`src/rtl/gpio_apb_pkg.sv`:
```
// gpio_apb_pkg: shared FSM state encodings and APB data/strobe widths for the gpio APB arbiter
package gpio_apb_pkg;
  localparam int DATA_W = 32;
  localparam int STRB_W = 4;
  localparam logic [1:0] IDLE = 2'd0;
  localparam logic [1:0] SETUP = 2'd1;
  localparam logic [1:0] ACCESS = 2'd2;
  localparam logic [1:0] DONE = 2'd3;
endpackage

```
`src/rtl/gpio_apb_arbiter_if.sv`:
```
// gpio_apb_arbiter_if: requester bus (req_*/rsp_*) plus APB bus (p*) between requesters, arbiter and gpio_controller
// master: arbiter view (takes requests and APB slave responses, drives responses and APB requests)
// slave: environment view (requesters and APB slave)
interface gpio_apb_arbiter_if #(parameter int NUM_REQ = 3, parameter int ADDR_W = 12);
  import gpio_apb_pkg::*;
  logic [NUM_REQ-1:0] req_valid;
  logic [NUM_REQ-1:0] req_write;
  logic [NUM_REQ*ADDR_W-1:0] req_addr;
  logic [NUM_REQ*DATA_W-1:0] req_wdata;
  logic [NUM_REQ*STRB_W-1:0] req_strb;
  logic [NUM_REQ-1:0] rsp_valid;
  logic [DATA_W-1:0] rsp_rdata;
  logic rsp_err;
  logic [ADDR_W-1:0] paddr;
  logic pwrite;
  logic psel;
  logic penable;
  logic [STRB_W-1:0] pstrb;
  logic [DATA_W-1:0] pwdata;
  logic [DATA_W-1:0] prdata;
  logic pready;
  logic pslverr;
  modport master(
    input req_valid, req_write, req_addr, req_wdata, req_strb, prdata, pready, pslverr,
    output rsp_valid, rsp_rdata, rsp_err, paddr, pwrite, psel, penable, pstrb, pwdata
  );
  modport slave(
    output req_valid, req_write, req_addr, req_wdata, req_strb, prdata, pready, pslverr,
    input rsp_valid, rsp_rdata, rsp_err, paddr, pwrite, psel, penable, pstrb, pwdata
  );
endinterface

```
`src/rtl/gpio_rr_arbiter.sv`:
```
// gpio_rr_arbiter: combinational round-robin pick; ports req/ptr in, one-hot grant, binary idx and any out
module gpio_rr_arbiter #(
  parameter int NUM_REQ = 3,
  localparam int IDX_W = $clog2(NUM_REQ)
) (
  input logic [NUM_REQ-1:0] req,
  input logic [IDX_W-1:0] ptr,
  output logic [NUM_REQ-1:0] grant,
  output logic [IDX_W-1:0] idx,
  output logic any
);
  logic [NUM_REQ-1:0] rot;
  logic [IDX_W:0] sum;
  assign any = |req;
  // rotate so bit 0 is the pointer position, take the lowest set bit, then map back modulo NUM_REQ
  always_comb begin
    rot = NUM_REQ'({req, req} >> ptr);
    sum = '0;
    for (int j = NUM_REQ - 1; j >= 0; j--)
      if (rot[j]) sum = {1'b0, ptr} + (IDX_W+1)'(j);
    idx = sum >= (IDX_W+1)'(NUM_REQ) ? IDX_W'(sum - (IDX_W+1)'(NUM_REQ)) : IDX_W'(sum);
    grant = any ? NUM_REQ'(1) << idx : '0;
  end
endmodule

```
`src/rtl/gpio_apb_arbiter.sv`:
```
// gpio_apb_arbiter: round-robin share of one APB slave port among NUM_REQ requesters with timeout
// ports: clk, rst (async active-high), bus (gpio_apb_arbiter_if.master: req_*/rsp_* requester side, p* APB side)
module gpio_apb_arbiter
  import gpio_apb_pkg::*;
#(
  parameter int NUM_REQ = 3,
  parameter int ADDR_W = 12,
  parameter int TIMEOUT = 64
) (
  input logic clk,
  input logic rst,
  gpio_apb_arbiter_if.master bus
);
  localparam int IDX_W = $clog2(NUM_REQ);
  localparam int CNT_W = $clog2(TIMEOUT);
  logic [1:0] state;
  logic [IDX_W-1:0] ptr;
  logic [NUM_REQ-1:0] gnt;
  logic [CNT_W-1:0] cnt;
  logic [NUM_REQ-1:0] grant;
  logic [IDX_W-1:0] idx;
  logic any;
  gpio_rr_arbiter #(.NUM_REQ(NUM_REQ)) u_rr (
    .req(bus.req_valid),
    .ptr(ptr),
    .grant(grant),
    .idx(idx),
    .any(any)
  );
  always_ff @(posedge clk or posedge rst) begin
    if (rst) begin
      state <= IDLE;
      ptr <= '0;
      gnt <= '0;
      cnt <= '0;
      bus.psel <= 1'b0;
      bus.penable <= 1'b0;
      bus.paddr <= '0;
      bus.pwrite <= 1'b0;
      bus.pwdata <= '0;
      bus.pstrb <= '0;
      bus.rsp_valid <= '0;
      bus.rsp_rdata <= '0;
      bus.rsp_err <= 1'b0;
    end else begin
      bus.rsp_valid <= '0;
      case (state)
        IDLE: if (any) begin
          gnt <= grant;
          bus.paddr <= bus.req_addr[idx*ADDR_W +: ADDR_W];
          bus.pwrite <= bus.req_write[idx];
          bus.pwdata <= bus.req_wdata[idx*DATA_W +: DATA_W];
          bus.pstrb <= bus.req_write[idx] ? bus.req_strb[idx*STRB_W +: STRB_W] : '0;
          bus.psel <= 1'b1;
          ptr <= idx == IDX_W'(NUM_REQ - 1) ? '0 : idx + 1'b1;
          state <= SETUP;
        end
        SETUP: begin
          bus.penable <= 1'b1;
          state <= ACCESS;
        end
        ACCESS: if (bus.pready || cnt == CNT_W'(TIMEOUT - 1)) begin
          // pready takes priority over a coincident timeout
          bus.rsp_rdata <= bus.pready && !bus.pwrite ? bus.prdata : '0;
          bus.rsp_err <= bus.pready ? bus.pslverr : 1'b1;
          bus.rsp_valid <= gnt;
          bus.psel <= 1'b0;
          bus.penable <= 1'b0;
          cnt <= '0;
          state <= DONE;
        end else begin
          cnt <= cnt + 1'b1;
        end
        default: state <= IDLE;
      endcase
    end
  end
endmodule
```
`src/flat_wrapper.sv`:
```
// flat-port wrapper written by rule: the top's interface ports become plain ports
module gpio_apb_arbiter_flat import gpio_apb_pkg::*;
#(
  parameter int NUM_REQ = 3,
  parameter int ADDR_W = 12,
  parameter int TIMEOUT = 64
)
  (clk, rst, bus_req_valid, bus_req_write, bus_req_addr, bus_req_wdata, bus_req_strb, bus_prdata, bus_pready, bus_pslverr, bus_rsp_valid, bus_rsp_rdata, bus_rsp_err, bus_paddr, bus_pwrite, bus_psel, bus_penable, bus_pstrb, bus_pwdata);
  gpio_apb_arbiter_if #(.NUM_REQ(NUM_REQ), .ADDR_W(ADDR_W)) bus_i ();
  input logic clk;
  input logic rst;
  input wire logic [$bits(bus_i.req_valid)-1:0] bus_req_valid;
  input wire logic [$bits(bus_i.req_write)-1:0] bus_req_write;
  input wire logic [$bits(bus_i.req_addr)-1:0] bus_req_addr;
  input wire logic [$bits(bus_i.req_wdata)-1:0] bus_req_wdata;
  input wire logic [$bits(bus_i.req_strb)-1:0] bus_req_strb;
  input wire logic [$bits(bus_i.prdata)-1:0] bus_prdata;
  input wire logic [$bits(bus_i.pready)-1:0] bus_pready;
  input wire logic [$bits(bus_i.pslverr)-1:0] bus_pslverr;
  output wire logic [$bits(bus_i.rsp_valid)-1:0] bus_rsp_valid;
  output wire logic [$bits(bus_i.rsp_rdata)-1:0] bus_rsp_rdata;
  output wire logic [$bits(bus_i.rsp_err)-1:0] bus_rsp_err;
  output wire logic [$bits(bus_i.paddr)-1:0] bus_paddr;
  output wire logic [$bits(bus_i.pwrite)-1:0] bus_pwrite;
  output wire logic [$bits(bus_i.psel)-1:0] bus_psel;
  output wire logic [$bits(bus_i.penable)-1:0] bus_penable;
  output wire logic [$bits(bus_i.pstrb)-1:0] bus_pstrb;
  output wire logic [$bits(bus_i.pwdata)-1:0] bus_pwdata;
  assign bus_i.req_valid = bus_req_valid;
  assign bus_i.req_write = bus_req_write;
  assign bus_i.req_addr = bus_req_addr;
  assign bus_i.req_wdata = bus_req_wdata;
  assign bus_i.req_strb = bus_req_strb;
  assign bus_i.prdata = bus_prdata;
  assign bus_i.pready = bus_pready;
  assign bus_i.pslverr = bus_pslverr;
  assign bus_rsp_valid = bus_i.rsp_valid;
  assign bus_rsp_rdata = bus_i.rsp_rdata;
  assign bus_rsp_err = bus_i.rsp_err;
  assign bus_paddr = bus_i.paddr;
  assign bus_pwrite = bus_i.pwrite;
  assign bus_psel = bus_i.psel;
  assign bus_penable = bus_i.penable;
  assign bus_pstrb = bus_i.pstrb;
  assign bus_pwdata = bus_i.pwdata;
  gpio_apb_arbiter #(.NUM_REQ(NUM_REQ), .ADDR_W(ADDR_W), .TIMEOUT(TIMEOUT)) u_core (.clk(clk), .rst(rst), .bus(bus_i));
endmodule
```
`config.mk`:
```
export PLATFORM = asap7
export DESIGN_NAME = gpio_apb_arbiter_flat
export DESIGN_NICKNAME = d
export VERILOG_FILES = /design/src/rtl/gpio_apb_pkg.sv /design/src/rtl/gpio_apb_arbiter_if.sv /design/src/rtl/gpio_rr_arbiter.sv /design/src/rtl/gpio_apb_arbiter.sv /design/src/flat_wrapper.sv
export SDC_FILE = /design/constraint.sdc
export NUM_CORES = 1
export LEC_CHECK = 0
export ABC_AREA = 1
export BUFFER_PORTS_ARGS = -buffer_cell BUFx2_ASAP7_75t_R
export CAP_MARGIN = 10
export CORE_UTILIZATION = 35
export CORNER = BC
export CTS_CLUSTER_DIAMETER = 10
export DETAILED_ROUTE_END_ITERATION = 7
export SLEW_MARGIN = 20
export SYNTH_ARGS = -nofsm -noshare
export SYNTH_HDL_FRONTEND = slang
export SYNTH_SLANG_ARGS = --single-unit
```
`constraint.sdc`:
```
# times in ps, capacitances in fF
create_clock -name clk -period 491 [get_ports clk]
set_clock_uncertainty 20 [all_clocks]
set_input_delay 49.1 -clock clk [delete_from_list [all_inputs] [get_ports clk]]
set_output_delay 49.1 -clock clk [all_outputs]
set_load 1 [all_outputs]
```
Word-level counts from Yosys, hierarchy flattened. Cells that the tools add are included.

Input bits: 186. Memories kept: 0. Bits in latches: 0. Bits in writable memories: 0. Memory bits (read-only): 0. Word-level logic and storage cells: 64. Register bits after elaboration: 100.

Equality and inequality tests: 6. Shift-type cells: 5. $lt $le $gt $ge: 2. Divide/modulo/power cells: 0. Bitwise operators: 0. $mul: 1. Mux-type cells: 20. $add $sub $neg: 5. Reductions and logical operators: 12.

Operator list (count): 96-bit by 8-bit variable part select with 32-bit output (1); 36-bit by 7-bit variable part select with 12-bit output (1); 32-bit two-way mux (1); 3-bit two-way mux (5); 12-bit by 5-bit variable part select with 4-bit output (1); 2-bit two-way mux (4); 2-bit AND reduction (4); 6-bit by 1-bit adder with 6-bit output, second input constant (1); 6-bit == test, second input constant (1); 6-bit two-way mux (1); 2-bit one-hot mux with 3 select lines (1); 6-bit by 2-bit right shift with 3-bit output (1); 2-bit == test, second input constant (2); 2-bit by 2-bit multiplier with 4-bit output, second input constant (1); 1-bit two-way mux (4); 4-bit two-way mux (1); 1-bit one-hot mux with 2 select lines (2); 2-bit nonzero test (2); 2-bit by 1-bit adder with 3-bit output, second input constant (1); 2-bit by 2-bit adder with 3-bit output, second input constant (1); 3-bit by 2-bit >= comparator with 1-bit output, second input constant (1); 2-bit by 3-bit less-than comparator with 1-bit output, second input constant (1); 3-bit AND reduction (1); 3-bit OR reduction (1); other kinds (11) (11).

Longest topological paths before layout. Gate-level depths: netlist (run 1).

Depth after elaboration: 9. Depth in mapped cells: 14.

By module. A second synthesis (run 1) with hierarchy kept.

Cells, all modules: 660. Area total of the unflattened synthesis: 91.519 µm².

Modules (own cells, without submodules): gpio_apb_arbiter (instances 1, seq. area each 37.908 µm², cells each 598, area each 85.103 µm²); gpio_rr_arbiter (instances 1, seq. area each 0.000 µm², cells each 62, area each 6.415 µm²).

Least setup slack after synthesis (run 1). OpenSTA, ideal clock, no wires.

Path kind: register to register. Start point: register u_core.gnt[0] (netlist name). End point: register u_core.bus.paddr[10] (netlist name). Period minus slack after synthesis: 281.0 ps. Stages on the path, launching flop included: 14. Library setup time: 15.3 ps. Arrival time: 245.7 ps. Setup slack: 210.0 ps. Required time: 455.7 ps. Buffers on the path: 3. Path through: DFFASRHQNx1 > BUFx6f > NAND2x1 > AOI21x1 > NAND2x1 > INVx1 > OA21x2 > INVx1 > OAI21x1 > NAND2x2 > BUFx6f > BUFx6f > AOI21x1 > OAI21x1.

==> flow_summary.ini, run 1 <==
[outcome]
status = finished with violations
violations = hold timing

[sta]
timing.setup.tns_ps = 0
rsz0062_at_grt = no
worst_slack_ps = 68.2
fin_crit_sh = 0.861
setup_viol = 0
tightest_slew_ps = 178
relSlewSlack = 0.442
hold_viol_final = 1
final-max-slew-violation-count = 0
fmax_ghz = 2.36
whs_ps = -0.0652
fin_crit_ps = 423

[clock_network]
clockRootBuffer = BUFx4
cts-buffers-inserted = 9
clk_latency_ps = 50
htree_levels = 3
post_cts_resized = 0
tritoncts = built
cts.sinks = 98
clockBufferDepth = 2
clkSlewWorstSetupHoldPaths_ps = 23

[global_route]
overflow = 0
grt.total_usage = 0.0912
grt_pass1_vias = 7403
grt_max_degree = 55
grt_pass1_wl_um = 3610

[critical_path]
critPathTopFamily = compound AO/OA/AOI/OAI gates
crit_arrival_ps = 449
worstReg2RegStart = u_core.gnt[0]
ff2ff_path_depth = 12
required_ps = 517
critPathMaxFanout = 44
slowest_delay_ps = 83
r2r_slack_ps = 68
start_kind = flop
worstSetupPathType = reg -> reg
path_cells = INVx2 -> NAND2x1 -> AOI21x1 -> NOR2x1 -> OAI21x1 -> OAI21x1 -> AO21x1 -> NAND2x2 -> INVx4 -> AOI22x1 -> OAI21x1 -> BUFx2
cpMostUsedCell = OAI21x1
cp_num_buf_inv = 3
slowest_stage = DFFASRHQNx1
timing.rr.end = u_core.bus.pwdata[17]
cp-end-kind = flop

[floorplanning]
ioPinCount = 273
die_y_um = 17.6
fp.dieW_um = 17.6
dieArea_um2 = 310
start_util = 0.357
design.core.area_um2 = 239
row_count = 57

[power_and_ir_drop]
ir_drop_mv = 8.84
p_leak_uw = 0.0584
p_per_area_nw_per_um2 = 18300
power_uw = 2250

[routing]
ant_nets = 0
vias = 7680
drt-wirelength-per-cell_um = 1.86
drt-initial-drc-count = 145
routed_wl_um = 2330
drc = 0
drtPass1Iterations = 3
viasPerCell = 6.13

[synth]
synth-seq-area-share = 0.435
netlist_area_um2 = 85.3
synth_cells = 629
ys_ff_latch = 98
ys_async_sr_fraction = 1.00
yosysWarnings = 1
synth_ff_type = DFFASRHQNx1
synth_cell_types = 28
syn_avg_cell_area_um2 = 0.136

[finish]
antenna_cells = 0
final_cell_area_um2 = 123
layout_common_cells = BUFx2 (433), INVx1 (118), DFFASRHQNx1 (98), TIEHIx1 (98), AND3x1 (87)
syn_to_final_growth_pct = 44.2
final_nets = 1321
mostFrequentLayoutCell = BUFx2
drive_gt1_frac = 0.421

[job]
maxCapViolCount = 0

[placement]
dpl.hpwl_um = 1720
pre_cts_ws_ps = 95.1
placed_area_um2 = 109
io_buffer_count = 272
gp_congestion = 0.567

[min_path]
hp-class = in -> async
## routing by layer
layer  global-route usage  wire [um]  vias to the layer above
M1                      -          -                     2983
M2                  0.201        835                     4015
M3                  0.182       1120                      488
M4                 0.0253        207                      194
M5                 0.0402        166                        0
M6                      0          0                        0
M7                      0          0                        -
## flip-flops by register name, indices dropped and copies added, names as in the netlist
signal                cells
u_core.bus.rsp_valid      3
u_core.bus.pwdata        32
u_core.cnt                6
u_core.bus.penable        1
u_core.bus.pwrite         1
u_core.bus.paddr         12
u_core.bus.rsp_rdata     32
u_core.state              2
u_core.bus.rsp_err        1
u_core.bus.psel           1
u_core.bus.pstrb          4
u_core.gnt                3
## kinds of logic after synthesis
kind of cell,share of synthesized area
flip-flops,0.435
AO/OA/AOI/OAI,0.289
buffers and inverters,0.116
XOR/XNOR,0.00188
other,0.000513
AND/OR/NAND/NOR,0.158
## cells in the mapped netlist, types with 2 or more instances
cell type	count	area, um^2
BUFx12f	4	1.05
NAND2x1	28	2.45
BUFx2	29	2.11
AO21x1	42	3.67
NAND2x2	2	0.292
OA21x2	3	0.306
INVx1	120	5.25
DFFASRHQNx1	98	37.1
AND3x1	87	7.61
AOI21x1	62	7.23
BUFx3	5	0.437
AND2x2	9	0.787
INVx2	4	0.233
AOI22x1	44	6.42
BUFx6f	4	0.583
NOR2x1	18	1.57
OAI21x1	59	6.88
## area by class of cell
type	instances	area, um^2
clock inverters	4	0.583
repair buffers	441	32.4
fillers	1379	116
tie cells	98	4.29
inverters	125	5.60
well taps	114	3.32
clock buffers	11	1.39
flip-flops and latches	98	37.1
multi-input cells	362	38.3
## worst max-delay path by stage
stage	startpoint	end	depth (start not counted)	slack, ps
after floorplan	u_core.gnt[0]	u_core.bus.paddr[10]	13	210
after global placement	u_core.gnt[0]	u_core.bus.pwdata[11]	11	99
after detailed placement	u_core.gnt[0]	u_core.bus.pwdata[12]	11	95
after CTS	u_core.gnt[0]	u_core.bus.pwdata[12]	12	78
after global routing	u_core.gnt[0]	u_core.bus.pwdata[12]	12	56
final	u_core.gnt[0]	u_core.bus.pwdata[17]	12	68
## through the flow
| stage | utilization | cells |
|---|---|---|
| 2_1_floorplan | - | 726 |
| 3_3_place_gp | 0.457 | 1077 |
| 3_5_place_dp | 0.457 | 1077 |
| 4_1_cts | 0.514 | 1252 |
| 5_1_grt | 0.514 | 1253 |
| 6_report | 0.514 | 1253 |
## power breakdown
| part | internal [uW] | total (uW) | switching [uW] |
|---|---|---|---|
| clock | 77.6 | 186 | 108 |
| sequential | 488 | 547 | 59.4 |
| combinational | 662 | 1520 | 857 |
## what timing repair did
| action | CTS | global route |
|---|---|---|
| hold buffers | 160 | 1 |
| setup buffers | 0 | 0 |
| hold endpoints to repair | 78 | 1 |
Power figures use the tool's default switching activity.
==> inputs of run 2 (changes only) <==
- REMOVE_ABC_BUFFERS: unset -> 1
==> flow_summary.ini, run 2 (synthesis gave the netlist of run 1 again) <==
[sta]
tightest_slew_ps = 153
relSlewSlack = 0.521
worst_slack_ps = 70.1
rsz0062_at_grt = no
hold_viol_final = 0
fin_crit_ps = 421
fin_crit_sh = 0.857
final-max-slew-violation-count = 0
setup_viol = 0
fmax_ghz = 2.38

[finish]
drive_gt1_frac = 0.428
syn_to_final_growth_pct = 45.6
fin_util = 0.519
antenna_cells = 0
mostFrequentLayoutCell = BUFx2
layout_common_cells = BUFx2 (445), INVx1 (118), DFFASRHQNx1 (98), TIEHIx1 (98), AND3x1 (87)
finalNonFillerCells = 1267
final_nets = 1334
top_regs = u_core.bus.pwdata: 32 flops, u_core.bus.rsp_rdata: 32 flops, u_core.bus.paddr: 12 flops

[power_and_ir_drop]
p_per_area_nw_per_um2 = 18200
p_leak_uw = 0.0589
ir_drop_mv = 7.61

[clock_network]
cts-buffers-inserted = 9
clockBufferDepth = 2
htree_levels = 3
clk_latency_ps = 52
post_cts_resized = 0
tritoncts = built
cts_hold_buf = 168
clkSlewWorstSetupHoldPaths_ps = 26
clockRootBuffer = BUFx4
postCtsSetupRepairBufs = 0
cts.sinks = 98

[placement]
gp_congestion = 0.567
pre_cts_ws_ps = 102
dpl.hpwl_um = 1700
io_buffer_count = 272
placed_cells = 1078

[routing]
drc = 0
ant_nets = 0
viasPerCell = 6.18
drt-initial-drc-count = 126
drtPass1Iterations = 3
routed_wl_um = 2360
drt-wirelength-per-cell_um = 1.87
vias = 7835

[global_route]
overflow = 0
grt_pass1_wl_um = 3690
grt_pass1_vias = 7724
grt.total_usage = 0.0925
grt_max_degree = 99

[floorplanning]
fp.dieW_um = 17.6
die_y_um = 17.6
dieArea_um2 = 310
row_count = 57
ioPinCount = 273
design.core.area_um2 = 239
start_util = 0.357

[outcome]
status = completed

[critical_path]
worstReg2RegStart = u_core.gnt[0]
crit_arrival_ps = 447
worstSetupPathType = reg -> reg
start_kind = flop
startpoint = u_core.gnt[0]
required_ps = 517
cp-end-kind = flop
critPathMaxFanout = 44

[min_path]
holdCritStartpoint = bus_req_wdata[27]
hp-class = in -> reg

[job]
maxCapViolCount = 0
-- run 2: cell count changes in the layout (fill, tap and decap cells not counted), sizes merged --
cell     delta
BUF        +13
CKINVDC     +1
-- run 2: where the power goes --
group          leakage, uW  total (uW)  internal (uW)  switching (uW)
registers           0.0108         548            488            60.0
logic               0.0467        1520            660             861
clock network      0.00147         189           75.5             114
total               0.0589        2260           1220            1030
-- run 2: final cells by class --
type | count | area (um^2)
flip-flops and latches | 98 | 37.1
well taps | 114 | 3.32
clock inverters | 5 | 0.933
inverters | 125 | 5.60
repair buffers | 454 | 33.3
fillers | 1346 | 115
tie cells | 98 | 4.29
multi-input cells | 362 | 38.3
clock buffers | 11 | 1.33
-- run 2: final timing paths --
| path | to | slack, ps | cells past startpoint |
|---|---|---|---|
| max reg2reg | u_core.bus.pwdata[8] | 70 | 12 |
| max | u_core.bus.pwdata[8] | 70 | 12 |
| min | u_core.bus.pwdata[27] | 2 | 4 |
| min in group asynchronous | u_core.bus.paddr[7] | 7 | 3 |
| max in group asynchronous | u_core.cnt[0] | 407 | 3 |
| min reg2reg | u_core.cnt[4] | 20 | 1 |
-- run 2: critical path, cell delays in order, from the launching register on --
cell and delay [ps]:
DFFASRHQNx1 84, INVx2 36, NAND2x1 16, AOI21x1 12
NOR2x1 17, OAI21x1 16, OAI21x1 14, AO21x1 46
NAND2x2 27, INVx4 35, AOI22x1 32, OAI21x1 11
BUFx2 15
-- run 2: per-stage QoR --
stage	power (uW)	hold WS [ps]	cell area, um^2	setup TNS [ps]
finish	2260	1.65	124	0
global route	2350	0.226	124	0
CTS	2260	0.0705	124	0
detailed placement	1920	20.0	109	0
global placement	1920	19.4	109	0
floorplan	1630	18.0	85.3	-44.5
-- run 2: per-layer routing --
layer / wire length, um / track usage / part of all wire / up-vias
M7: 0 / 0 / 0 / -
M4: 249 / 0.0290 / 0.11 / 184
M1: - / - / - / 3010
M2: 833 / 0.200 / 0.35 / 4119
M6: 0 / 0 / 0 / 0
M5: 183 / 0.0421 / 0.077 / 2
M3: 1100 / 0.184 / 0.46 / 520
